$ cat src/rtl/sccb_responder.sv
// sccb_responder: OV7670 SCCB target model; oversamples SIO_C/SIO_D and decodes
// 3-phase writes, 2-phase writes and 2-phase reads into a register-file port.
module sccb_responder #(
  parameter logic [6:0] DEV_ID = 7'h21,
  parameter bit         ACK_EN = 1'b1
) (
  input  logic       clk,
  input  logic       reset,
  input  logic       pwdn,
  input  logic       sio_c,
  input  logic       sio_d_i,
  output logic       sio_d_oe,
  output logic [7:0] reg_addr,
  output logic [7:0] reg_wdata,
  output logic       reg_we,
  output logic       reg_re,
  input  logic [7:0] reg_rdata,
  output logic       busy
);
  typedef enum logic [3:0] {
    S_IDLE, S_ID, S_ID_ACK, S_SUB, S_SUB_ACK, S_DATA, S_DATA_ACK, S_RD, S_RD_NA, S_IGNORE
  } state_t;
  state_t state_q, state_d;
  logic [2:0] sc_q, sc_d, sd_q, sd_d;
  logic [3:0] cnt_q, cnt_d;
  logic [7:0] shift_q, shift_d, addr_q, addr_d, wdata_q, wdata_d;
  logic       rd_q, rd_d, oe_q, oe_d, busy_q, busy_d, we_q, we_d, re_q, re_d;
  logic       sc_rise, sc_fall, bus_start, bus_stop;
  logic [7:0] byte_in;
  // [1] is the synchronized level, [2] its one-clk delay for edge detection
  assign sc_d      = {sc_q[1:0], sio_c};
  assign sd_d      = {sd_q[1:0], sio_d_i};
  assign sc_rise   = sc_q[1] & ~sc_q[2];
  assign sc_fall   = ~sc_q[1] & sc_q[2];
  assign bus_start = sc_q[1] & sc_q[2] & ~sd_q[1] & sd_q[2];
  assign bus_stop  = sc_q[1] & sc_q[2] & sd_q[1] & ~sd_q[2];
  assign byte_in   = {shift_q[6:0], sd_q[1]};
  always_comb begin
    state_d = state_q;
    cnt_d   = cnt_q;
    shift_d = shift_q;
    addr_d  = addr_q;
    wdata_d = wdata_q;
    rd_d    = rd_q;
    oe_d    = oe_q;
    busy_d  = busy_q;
    we_d    = 1'b0;
    re_d    = 1'b0;
    if (pwdn) begin
      state_d = S_IDLE;
      oe_d    = 1'b0;
      busy_d  = 1'b0;
    end else if (bus_start) begin
      state_d = S_ID;
      cnt_d   = '0;
      oe_d    = 1'b0;
      busy_d  = 1'b1;
    end else if (bus_stop) begin
      state_d = S_IDLE;
      oe_d    = 1'b0;
      busy_d  = 1'b0;
    end else begin
      case (state_q)
        S_ID, S_SUB, S_DATA: if (sc_rise) begin
          shift_d = byte_in;
          cnt_d   = cnt_q + 4'd1;
          if (cnt_q == 4'd7) begin
            cnt_d = '0;
            if (state_q == S_SUB) begin
              addr_d  = byte_in;
              state_d = S_SUB_ACK;
            end else if (state_q == S_DATA) begin
              wdata_d = byte_in;
              we_d    = 1'b1;
              state_d = S_DATA_ACK;
            end else if (byte_in[7:1] == DEV_ID) begin
              rd_d    = byte_in[0];
              re_d    = byte_in[0];
              state_d = S_ID_ACK;
            end else state_d = S_IGNORE;
          end
        end
        S_ID_ACK, S_SUB_ACK, S_DATA_ACK: if (sc_fall) begin
          // first falling edge opens the ack slot, the second closes it
          if (cnt_q == 4'd0) begin
            oe_d  = ACK_EN;
            cnt_d = 4'd1;
          end else begin
            oe_d    = 1'b0;
            cnt_d   = '0;
            state_d = state_q == S_SUB_ACK ? S_DATA : state_q == S_DATA_ACK ? S_IGNORE : S_SUB;
            if (state_q == S_ID_ACK && rd_q) begin
              oe_d    = ~reg_rdata[7];
              shift_d = {reg_rdata[6:0], 1'b0};
              cnt_d   = 4'd1;
              state_d = S_RD;
            end
          end
        end
        S_RD: if (sc_fall) begin
          oe_d    = cnt_q == 4'd8 ? 1'b0 : ~shift_q[7];
          shift_d = {shift_q[6:0], 1'b0};
          cnt_d   = cnt_q + 4'd1;
          state_d = cnt_q == 4'd8 ? S_RD_NA : S_RD;
        end
        S_RD_NA: state_d = sc_rise ? S_IGNORE : S_RD_NA;
        S_IGNORE: oe_d = 1'b0;
        default: state_d = S_IDLE;
      endcase
    end
  end
  always_ff @(posedge clk or negedge reset) begin
    if (!reset) begin
      state_q <= S_IDLE;
      sc_q    <= '1;
      sd_q    <= '1;
      cnt_q   <= '0;
      shift_q <= '0;
      addr_q  <= '0;
      wdata_q <= '0;
      rd_q    <= 1'b0;
      oe_q    <= 1'b0;
      busy_q  <= 1'b0;
      we_q    <= 1'b0;
      re_q    <= 1'b0;
    end else begin
      state_q <= state_d;
      sc_q    <= sc_d;
      sd_q    <= sd_d;
      cnt_q   <= cnt_d;
      shift_q <= shift_d;
      addr_q  <= addr_d;
      wdata_q <= wdata_d;
      rd_q    <= rd_d;
      oe_q    <= oe_d;
      busy_q  <= busy_d;
      we_q    <= we_d;
      re_q    <= re_d;
    end
  end
  assign sio_d_oe  = oe_q;
  assign reg_addr  = addr_q;
  assign reg_wdata = wdata_q;
  assign reg_we    = we_q;
  assign reg_re    = re_q;
  assign busy      = busy_q;
endmodule
$ cat config.mk
export PLATFORM = asap7
export DESIGN_NAME = sccb_responder
export DESIGN_NICKNAME = d
export VERILOG_FILES = /design/src/rtl/sccb_responder.sv
export SDC_FILE = /design/constraint.sdc
export NUM_CORES = 1
export LEC_CHECK = 0
export BUFFER_PORTS_ARGS = -buffer_cell BUFx4_ASAP7_75t_R
export CORE_ASPECT_RATIO = 0.8
export CORE_MARGIN = 1.2
export CORE_UTILIZATION = 55
export CORNER = BC
export DETAILED_ROUTE_END_ITERATION = 10
export GPL_ROUTABILITY_DRIVEN = 0
export PLACE_DENSITY = 0.77
export SETUP_SLACK_MARGIN = 40.0
export SLEW_MARGIN = 20
export SYNTH_ARGS = -nofsm -noshare
export SYNTH_HDL_FRONTEND = slang
export SYNTH_SLANG_ARGS = --single-unit
$ cat constraint.sdc
# times in ps, capacitances in fF
create_clock -name clk -period 290 [get_ports clk]
set_clock_uncertainty 20 [all_clocks]
set_input_delay 0 -clock clk [delete_from_list [all_inputs] [get_ports clk]]
set_output_delay 0 -clock clk [all_outputs]
set_load 1 [all_outputs]
==> qor.log, run 1 <==
qor: grt.vias_in_the_first_global_route 2719
qor: floorplan.core_region_area 62.9 sq um
qor: outcome.violations_in_the_final_reports negative hold slack
qor: cells_and_area.finalNetCount 394
qor: timing.final_period_minus_worst_setup_slack 245 ps
qor: logic_synthesis.post_synth_num_cell_types 34
qor: setup_path.critical_path_arrival 253 ps
qor: grt.grt_util_overall 0.0851
qor: cells_and_area.flow.area_growth_from_synthesis 28.9%
qor: clocking.clk_pin_slew_worst_setup_hold_paths 31 ps
qor: setup_path.crit_fanout 8
qor: setup_path.critPathKind reg2reg
qor: clocking.ctsHtreeMaxLevel 2
qor: timing.tns 0 ps
qor: timing.slew_viol_final 0
qor: detailed_routing.first_pass_iters 4
qor: place.number_of_buffers_added_on_ports 32
qor: hold_path.worstHoldPathType in2async
qor: place.dp_slack 44.3 ps
qor: logic_synthesis.ys_seq_area_frac 0.452
qor: setup_path.cp.buffers_inverters 0
qor: logic_synthesis.yosys.area_share.simple 0.228
qor: clocking.clk_path_buf_depth 2
qor: timing.fin_worst_hold_slack -3.54 ps
qor: detailed_routing.routed_wirelength 746 microns
qor: clocking.clock_sinks 43
qor: clocking.worstSkewPairLatency 42 ps
qor: logic_synthesis.ff_latch_count_synth 43
qor: logic_synthesis.synth_xor_area_frac 0.00445
qor: detailed_routing.detailedRoute.firstIterationViolations 89
qor: setup_path.worst-endpoint-required 298 ps
qor: job.maxCapViolations 0
qor: grt.wire_length_of_the_first_global_routing_pass 1.22 mm
qor: floorplan.row_count 26
qor: detailed_routing.route.detailed.wl_per_inst 1.72 microns
qor: timing.unrepaired_setup_endpoints_after_global_routing false
qor: place.dp.final_hpwl 532 microns
qor: floorplan.initial_core_util 0.573
qor: timing.worstMarginPinSlew 152 ps
qor: logic_synthesis.post_synthesis_area_per_instance 0.139 sq um
qor: detailed_routing.routed-via-count 2874
qor: timing.final_hold_vios 2
qor: setup_path.path_delay_family simple AND/OR/NAND/NOR gates
qor: logic_synthesis.number_of_instances_in_the_synthesized_netlist 260
qor: floorplan.die_w 11.5 microns
qor: logic_synthesis.post_synth_fa_ha_maj_area_fraction 0
qor: logic_synthesis.area_fraction_in_compound_gates_after_synthesis 0.242
qor: timing.finalSetupViolCount 0
qor: power_and_ir_drop.power.ir.vdd_worst 0.00316 V
qor: outcome.outcome finished, violations left
qor: floorplan.ios 33
qor: setup_path.critical_path_end_type flop
qor: setup_path.path_cells AND4x2 -> NOR3x1 -> OA33x2 -> AND3x2 -> OA211x2 -> AOI21x1
qor: clocking.tritoncts.num_buffers 5
qor: detailed_routing.ant_nets 0
qor: floorplan.fp.dieArea 110 sq um
qor: timing.maxSlewHeadroom 0.526
qor: grt.grt_overflow_total 0
qor: logic_synthesis.synth_top_area_cell DFFASRHQNx1
qor: setup_path.critical_path.slowest_cell DFFASRHQNx1
qor: cells_and_area.layout.cells.most_common BUFx2
qor: cells_and_area.final_cell_mix BUFx2, DFFASRHQNx1, TIEHIx1
qor: logic_synthesis.ys_warn_count 1
qor: logic_synthesis.largest_family_of_logic_cells_by_synthesized_area compound AO/OA/AOI/OAI gates
qor: detailed_routing.drc 0
qor: timing.final.period_utilization 0.844
qor: power_and_ir_drop.cellLeakagePower 27.1 nW
qor: cells_and_area.antenna_cells_inserted 0
qor: logic_synthesis.synth_top_cell_area_share 0.452
qor: timing.fmaxAchievable 4.09 GHz
qor: detailed_routing.via_per_inst 6.62
qor: floorplan.floorplan.die.height 9.64 microns
qor: cells_and_area.layout-drive-gt1-share 0.382
qor: grt.pin_count_of_the_biggest_net_entering_global_routing 44
qor: logic_synthesis.netlist_top_cells_area DFFASRHQNx1, NAND2x1, OA21x2, INVx1, AO21x1
qor: clocking.ctsRootBufferMaster BUFx2
qor: setup_path.max_stage_delay 63 ps
qor: power_and_ir_drop.power_density 8730 nW/um^2
qor: clocking.tritoncts done
qor: setup_path.setup.worst_path.start_class flop
qor: logic_synthesis.synth.cell_area 36.1 sq um
qor: timing.worst_setup_slack_after_layout 45.2 ps
==> synth_stat cells, drive strengths merged <==
cell type and count:
XOR2 1, AO221 2, OR3 11, TIEHI 1, INV 39, NOR2 5
NOR3 3, AND5 3, AND4 4, AOI21 11, OA22 1, AO22 2
DFFASRHQN 43, AO33 1, OR4 3, NAND3 1, BUF 10, AO21 16
OR2 4, OAI22 1, AND3 12, AO32 4, AND2 7, OA211 10
NAND2 33, OA21 24, OAI21 7, OA33 1
==> power breakdown <==
| group | leakage [nW] | internal [mW] | switching [mW] |
|---|---|---|---|
| sequential | 4.72 | 0.168 | 0.0224 |
| combinational | 21.8 | 0.0415 | 0.0430 |
| clock | 0.576 | 0.0521 | 0.0788 |
==> metal layers <==
metal  up-vias  track usage  wire (microns)
M7           -            0               0
M4          22       0.0230              85
M2        1547        0.201             292
M6           0            0               0
M1        1089            -               -
M5           0       0.0192              17
M3         216        0.169             351
==> through the flow <==
stage,utilization,std cells,instance area (sq um),power [mW]
floorplan,-,302,37.9,0.256
global placement,0.671,381,42.3,0.267
detailed placement,0.671,381,42.3,0.268
CTS,0.734,432,46.2,0.405
global route,0.738,434,46.5,0.418
finish,0.738,434,46.5,0.405
==> final cells by class <==
class,instances,area (sq um)
well taps,52,1.52
multi-input cells,167,17.1
clock inverters,2,0.175
inverters,39,1.75
repair buffers,82,7.14
tie cells,43,1.88
clock buffers,6,0.598
flip-flops and latches,43,16.3
fillers,309,16.5
==> logic make-up after synthesis <==
group                     Yosys count
AOI/OAI and AO/OA                  80
xor gates and xnor gates            1
buffers and inverters              49
DFF                                43
other                               1
and+or+nand+nor                    86
==> what timing repair did <==
| item | CTS | global route |
|---|---|---|
| hold buffers | 42 | 0 |
| hold endpoints to repair | 67 | 0 |
| gates resized for setup | 0 | 0 |
| setup endpoints to repair | 6 | 4 |
| setup buffers | 1 | 2 |
==> sequential cells by signal, indices dropped and copies added (netlist names) <==
register and count:
cnt_q 4, sd_q 3, reg_wdata 8, rd_q 1, shift_q 8, sc_q 3, reg_re 1, busy 1
reg_we 1, reg_addr 8, sio_d_oe 1, state_q 4
==> tightest hold or removal path, delay by kind of cell <==
kind | cells | cell delay, ps
buffers and inverters | 4 | 92
==> path summary, 6_finish.rpt <==
path / from / to / slack [ps] / cells past startpoint
min: reset / reg_wdata[2] / -4 / 4
min reg2reg: sc_q[0] / sc_q[1] / 9 / 1
min in group clk: reg_rdata[7] / sio_d_oe / 4 / 6
max reg2reg: cnt_q[1] / shift_q[6] / 45 / 6
max in group asynchronous: reset / sd_q[2] / 184 / 4
max: cnt_q[1] / shift_q[6] / 45 / 6
No activity file was read; power rests on OpenSTA's default activity.
==> inputs of run 2 (changes only) <==
clock period = 230 ps   (was 290 ps; I/O delays follow)
==> qor.log, run 2 (same netlist as run 1, synthesis figures left out) <==
qor: clocking.worstSkewPairLatency 42 ps [about the same]
qor: setup_path.critical_path_arrival 239 ps [was 253 ps]
qor: timing.worst_setup_slack_after_layout -1.63 ps [was 45.2 ps]
qor: cells_and_area.layout-drive-gt1-share 0.485 [was 0.382]
qor: clocking.ctsHtreeMaxLevel 2 [unchanged]
qor: timing.maxSlewHeadroom 0.487 [was 0.526]
qor: cells_and_area.final_core_density 0.834 [was 0.738]
qor: outcome.violations_in_the_final_reports negative hold slack, negative setup slack [was negative hold slack]
qor: power_and_ir_drop.power.ir.vdd_worst 0.00380 V [was 0.00316 V]
qor: timing.final.period_utilization 1.01 [was 0.844]
qor: place.dp.final_hpwl 564 microns [was 532 microns]
qor: setup_path.cp.buffers_inverters 0 [unchanged]
qor: setup_path.path_cells OR2x2 -> AND3x1 -> OA33x2 -> AND3x4 -> OA211x2 -> AOI21x1 [was AND4x2 -> NOR3x1 -> OA33x2 -> AND3x2 -> OA211x2 -> AOI21x1]
qor: clocking.clk_path_buf_depth 2 [unchanged]
qor: setup_path.critical_path_end_type flop [unchanged]
qor: job.maxCapViolations 0 [unchanged]
qor: setup_path.reg2reg_setup_slack -2 ps [was 45 ps]
qor: detailed_routing.drc 0 [unchanged]
qor: floorplan.initial_core_util 0.573 [unchanged]
qor: cells_and_area.finalNetCount 443 [was 394]
qor: setup_path.max_stage_delay 64 ps [was 63 ps]
qor: power_and_ir_drop.power_density 10400 nW/um^2 [was 8730 nW/um^2]
qor: setup_path.critical_path.slowest_cell DFFASRHQNx1 [unchanged]
qor: floorplan.core_region_area 62.9 sq um [unchanged]
qor: cells_and_area.antenna_cells_inserted 0 [unchanged]
qor: detailed_routing.via_per_inst 6.66 [was 6.62]
qor: timing.finalSetupViolCount 2 [was 0]
qor: floorplan.die_w 11.5 microns [unchanged]
qor: place.cell_count_after_placement 403 [was 381]
qor: hold_path.worstHoldPathType in2async [unchanged]
qor: cells_and_area.fin_cells 483 [was 434]
qor: detailed_routing.ant_nets 0 [unchanged]
qor: floorplan.ios 33 [unchanged]
qor: timing.worstMarginPinSlew 164 ps [was 152 ps]
qor: grt.grt_util_overall 0.101 [was 0.0851]
qor: floorplan.floorplan.die.height 9.64 microns [unchanged]
qor: power_and_ir_drop.cellLeakagePower 34.0 nW [was 27.1 nW]
qor: cells_and_area.layout.cells.most_common BUFx2 [unchanged]
qor: clocking.clk_pin_slew_worst_setup_hold_paths 34 ps [was 31 ps]
qor: grt.wire_length_of_the_first_global_routing_pass 1.43 mm [was 1.22 mm]
qor: setup_path.worst-endpoint-required 238 ps [was 298 ps]
qor: grt.pin_count_of_the_biggest_net_entering_global_routing 44 [unchanged]
qor: cells_and_area.flow.area_growth_from_synthesis 45.5% [was 28.9%]
qor: clocking.tritoncts done [unchanged]
qor: outcome.outcome finished, violations left [unchanged]
qor: setup_path.crit_fanout 8 [unchanged]
qor: setup_path.path_delay_family compound AO/OA/AOI/OAI gates [was simple AND/OR/NAND/NOR gates]
qor: grt.grt_overflow_total 0 [unchanged]
qor: place.number_of_buffers_added_on_ports 32 [unchanged]
qor: clocking.tritoncts.num_buffers 5 [unchanged]
qor: cells_and_area.final_cell_mix BUFx2, BUFx3, DFFASRHQNx1, TIEHIx1, INVx1 [was BUFx2, DFFASRHQNx1, TIEHIx1]
qor: detailed_routing.route.detailed.wl_per_inst 1.88 microns [was 1.72 microns]
qor: floorplan.row_count 26 [unchanged]
qor: floorplan.fp.dieArea 110 sq um [unchanged]
qor: timing.unrepaired_setup_endpoints_after_global_routing true [was false]
qor: timing.final_period_minus_worst_setup_slack 232 ps [was 245 ps]
qor: detailed_routing.detailedRoute.firstIterationViolations 98 [was 89]
qor: grt.vias_in_the_first_global_route 2903 [was 2719]
qor: clocking.clock_sinks 43 [unchanged]
qor: setup_path.critPathKind reg2reg [unchanged]
qor: timing.final_hold_vios 13 [was 2]
qor: detailed_routing.first_pass_iters 4 [unchanged]
qor: timing.fmaxAchievable 4.32 GHz [was 4.09 GHz]
qor: setup_path.setup.worst_path.start_class flop [unchanged]
qor: timing.fin_worst_hold_slack -6.85 ps [was -3.54 ps]
qor: detailed_routing.routed_wirelength 907 microns [was 746 microns]
qor: timing.slew_viol_final 0 [unchanged]
qor: clocking.ctsRootBufferMaster BUFx2 [unchanged]
qor: detailed_routing.routed-via-count 3215 [was 2874]
qor: power_and_ir_drop.post-layout-total-power 0.546 mW [was 0.405 mW]
## run 2: worst min-delay path, stage by stage
cell and delay, ps:
BUFx2 10, BUFx2 11, BUFx4 16, BUFx2 53
## run 2: area by class of cell
cell class,instances,area (sq um)
multi-input cells,169,18.7
flip-flops and latches,43,16.3
repair buffers,129,11.6
fillers,276,10.5
tie cells,43,1.88
inverters,39,1.81
well taps,52,1.52
clock buffers,5,0.365
clock inverters,3,0.277
## run 2: path summary, 6_finish.rpt
kind                            start          to  cells past startpoint
setup / recovery           state_q[2]  shift_q[2]                      6
hold / removal                  reset    cnt_q[3]                      4
setup reg to reg           state_q[2]  shift_q[2]                      6
hold reg to reg               sc_q[0]     sc_q[1]                      1
max in group asynchronous       reset     sc_q[2]                      4
min in group clk                 pwdn        busy                      7
## run 2: report_power, final
| part | leakage (nW) | internal (mW) | switching [mW] | total [mW] |
|---|---|---|---|---|
| Combinational | 28.8 | 0.0885 | 0.0904 | 0.179 |
| Sequential | 4.72 | 0.211 | 0.0118 | 0.223 |
| Clock | 0.429 | 0.0399 | 0.104 | 0.144 |
| Total | 34.0 | 0.340 | 0.206 | 0.546 |
## run 2: stage by stage
stage / TNS, ps / area, sq um / worst slack, ps
after floorplan: 0 / 38.3 / 8.58
after global placement: 0 / 44.5 / 0.372
after detailed placement: 0 / 44.5 / 2.02
after CTS: 0 / 51.3 / 2.99
after global routing: -24.2 / 52.5 / -4.97
final: -2.27 / 52.5 / -1.63
## run 2: layer usage
metal  global-route usage  routed length [microns]
M2                  0.232                      310
M3                  0.206                      453
M4                 0.0294                      119
M5                 0.0212                       23
M6                      0                        0
M7                      0                        0
## run 2: timing repair
item / 4_1_cts / 5_1_grt
gates cloned: 2 / 0
setup buffers: 19 / 8
resized for setup: 19 / 7
pin swaps: 18 / 21
endpoints found under the hold margin: 65 / 0
hold buffers: 43 / 0
setup endpoints to repair: 36 / 36
==> inputs of run 3 (changes only) <==
CELL_PAD_IN_SITES_DETAIL_PLACEMENT = 0   (was not set)
CELL_PAD_IN_SITES_GLOBAL_PLACEMENT = 1   (was not set)
CORE_ASPECT_RATIO = 1.75   (was 0.8)
CORE_UTILIZATION = 47   (was 55)
PLACE_DENSITY = not set   (was 0.77)
PLACE_DENSITY_LB_ADDON = 0.1   (was not set)
==> qor.log, run 3 (same netlist as run 1, synthesis figures left out) <==
qor: timing.worstMarginPinSlew 158 ps [was 164 ps]
qor: place.dp_slack 2.96 ps [was 2.02 ps]
qor: timing.final.period_utilization 0.960 [was 1.01]
qor: detailed_routing.drc 0 [unchanged]
qor: cells_and_area.final_core_density 0.717 [was 0.834]
qor: cells_and_area.multiInputGateArea 18.4 sq um [was 18.7 sq um]
qor: detailed_routing.detailedRoute.firstIterationViolations 72 [was 98]
qor: setup_path.reg2reg_setup_slack 9 ps [was -2 ps]
qor: detailed_routing.routed_wirelength 895 microns [was 907 microns]
qor: floorplan.die_w 9.02 microns [was 11.5 microns]
qor: outcome.violations_in_the_final_reports negative hold slack [was negative hold slack, negative setup slack]
qor: timing.worst_setup_slack_after_layout 9.27 ps [was -1.63 ps]
qor: timing.finalSetupViolCount 0 [was 2]
qor: cells_and_area.antenna_cells_inserted 0 [unchanged]
qor: detailed_routing.route.detailed.wl_per_inst 1.74 microns [was 1.88 microns]
qor: power_and_ir_drop.internal_power 0.392 mW [was 0.340 mW]
qor: detailed_routing.ant_nets 0 [unchanged]
qor: clocking.ctsRootBufferMaster BUFx4 [was BUFx2]
qor: clocking.tritoncts done [unchanged]
qor: place.cell_count_after_placement 437 [was 403]
qor: setup_path.critPathKind reg2reg [unchanged]
qor: power_and_ir_drop.cellLeakagePower 33.5 nW [was 34.0 nW]
qor: timing.final_period_minus_worst_setup_slack 221 ps [was 232 ps]
qor: setup_path.critical_path_end_type flop [unchanged]
qor: hold_path.worstHoldPathType in2async [unchanged]
qor: cells_and_area.regArea 16.3 sq um [unchanged]
qor: grt.vias_in_the_first_global_route 3056 [was 2903]
qor: power_and_ir_drop.power.ir.vdd_worst 0.00423 V [was 0.00380 V]
qor: floorplan.floorplan.die.height 14.0 microns [was 9.64 microns]
qor: clocking.clock_sinks 43 [unchanged]
qor: grt.grt_overflow_total 0 [unchanged]
qor: setup_path.r2r_cells 7 [was 6]
qor: setup_path.setup.worst_path.start_class flop [unchanged]
qor: clocking.tritoncts.num_buffers 5 [unchanged]
qor: timing.fmaxAchievable 4.53 GHz [was 4.32 GHz]
qor: power_and_ir_drop.power_density 11100 nW/um^2 [was 10400 nW/um^2]
qor: cells_and_area.flow.area_growth_from_synthesis 47.4% [was 45.5%]
qor: cells_and_area.finalNetCount 442 [was 443]
qor: power_and_ir_drop.combinationalPowerShare 0.309 [was 0.328]
qor: job.maxCapViolations 0 [unchanged]
qor: power_and_ir_drop.power.share.sequential 0.377 [was 0.409]
qor: timing.tns 0 ps [was -2.27 ps]
qor: floorplan.core_region_area 74.1 sq um [was 62.9 sq um]
qor: place.dp.final_hpwl 611 microns [was 564 microns]
qor: timing.fin_worst_hold_slack -0.251 ps [was -6.85 ps]
qor: floorplan.initial_core_util 0.487 [was 0.573]
qor: outcome.outcome finished, violations left [unchanged]
qor: cells_and_area.fin_cells 514 [was 483]
qor: place.number_of_buffers_added_on_ports 32 [unchanged]
qor: cells_and_area.layout-drive-gt1-share 0.474 [was 0.485]
qor: timing.final_hold_vios 2 [was 13]
qor: cells_and_area.layout.cells.most_common BUFx3 [was BUFx2]
qor: clocking.ctsHtreeMaxLevel 2 [unchanged]
qor: grt.pin_count_of_the_biggest_net_entering_global_routing 44 [unchanged]
qor: setup_path.critical_path_arrival 232 ps [was 239 ps]
qor: floorplan.row_count 42 [was 26]
qor: floorplan.fp.dieArea 126 sq um [was 110 sq um]
qor: setup_path.worst_r2r_endpoint cnt_q[3] [was shift_q[2]]
qor: timing.maxSlewHeadroom 0.507 [was 0.487]
qor: detailed_routing.detailroute.wirelength.m4 52 microns [was 119 microns]
qor: setup_path.r2r_start state_q[2] [unchanged]
qor: detailed_routing.first_pass_iters 4 [unchanged]
qor: cells_and_area.final_cell_mix BUFx3, BUFx2, DFFASRHQNx1, TIEHIx1, BUFx4 [was BUFx2, BUFx3, DFFASRHQNx1, TIEHIx1, INVx1]
qor: timing.slew_viol_final 0 [unchanged]
qor: detailed_routing.via_per_inst 5.94 [was 6.66]
qor: grt.grt_util_overall 0.0906 [was 0.101]
qor: power_and_ir_drop.clock_power_share 0.314 [was 0.264]
qor: floorplan.ios 33 [unchanged]
qor: setup_path.worst-endpoint-required 242 ps [was 238 ps]
qor: grt.wire_length_of_the_first_global_routing_pass 1.43 mm [about the same]
qor: timing.unrepaired_setup_endpoints_after_global_routing true [unchanged]
qor: power_and_ir_drop.switching_share 0.336 [was 0.378]
qor: setup_path.crit_fanout 4 [was 8]
qor: cells_and_area.fillers 400 [was 276]
qor: detailed_routing.m3RoutedLength 555 microns [was 453 microns]
qor: clocking.clk_path_buf_depth 2 [unchanged]
qor: clocking.clk_pin_slew_worst_setup_hold_paths 20 ps [was 34 ps]
qor: power_and_ir_drop.p_sw 0.199 mW [was 0.206 mW]
qor: detailed_routing.routed_length_on_m2 252 microns [was 310 microns]
qor: clocking.worstSkewPairLatency 43 ps [was 42 ps]
qor: detailed_routing.routed-via-count 3053 [was 3215]
==> run 3: cell count changes in the layout (fill, tap and decap cells not counted), sizes merged <==
cell,delta
BUF,+1
INV,-2
==> run 3: layout make-up <==
cell class                 count  share of cell area
timing repair buffer         128               0.214
inverter                      39              0.0332
tie                           43              0.0354
tap                           84              0.0461
multi-input combinational    169               0.347
clock buffer                   7              0.0154
clock inverter                 1             0.00165
sequential                    43               0.307
==> run 3: repair_timing <==
item | 4_1_cts | 5_1_grt
hold endpoints to repair | 61 | 0
pin swaps | 28 | 11
setup buffers | 20 | 4
gates cloned | 2 | 0
endpoints found under the setup margin | 36 | 36
gates resized for setup | 19 | 0
hold buffers | 43 | 0
==> run 3: worst max path at each step <==
stage	end	from	depth (start not counted)
finish	cnt_q[3]	state_q[2]	7
global route	cnt_q[3]	state_q[2]	8
CTS	cnt_q[3]	state_q[2]	7
detailed placement	shift_q[1]	state_q[1]	6
global placement	shift_q[6]	state_q[1]	6
floorplan	shift_q[1]	cnt_q[0]	7
==> run 3: worst max-delay path, cell delays in order (launching register included) <==
cell and delay (ps):
DFFASRHQNx1 57, NOR2x1 18, BUFx3 18, OR3x1 21
AND3x1 15, OR3x1 26, OR3x1 24, NAND2x1 8
==> run 3: layer usage <==
layer	GRT usage	vias up	part of all wire
M1	-	1186	-
M2	0.146	1679	0.28
M3	0.234	158	0.62
M4	0.0167	30	0.058
M5	0.0330	0	0.038
M6	0	0	0
M7	0	-	0
==> run 3: power groups by stage <==
stage               sequential, mW  clock (mW)  combinational, mW
floorplan                    0.232           0             0.0912
global placement             0.228           0              0.129
detailed placement           0.228           0              0.130
CTS                          0.223       0.188              0.182
global route                 0.224       0.194              0.190
finish                       0.223       0.185              0.183
==> run 3: per-stage QoR <==
stage	total power, mW	hold slack, ps	instance area, sq um
6_report	0.591	-0.251	53.1
5_1_grt	0.608	0.364	53.1
4_1_cts	0.593	3.38	52.7
3_5_place_dp	0.359	-13.7	45.6
3_3_place_gp	0.358	-13.7	45.6
2_1_floorplan	0.323	-45.8	38.3
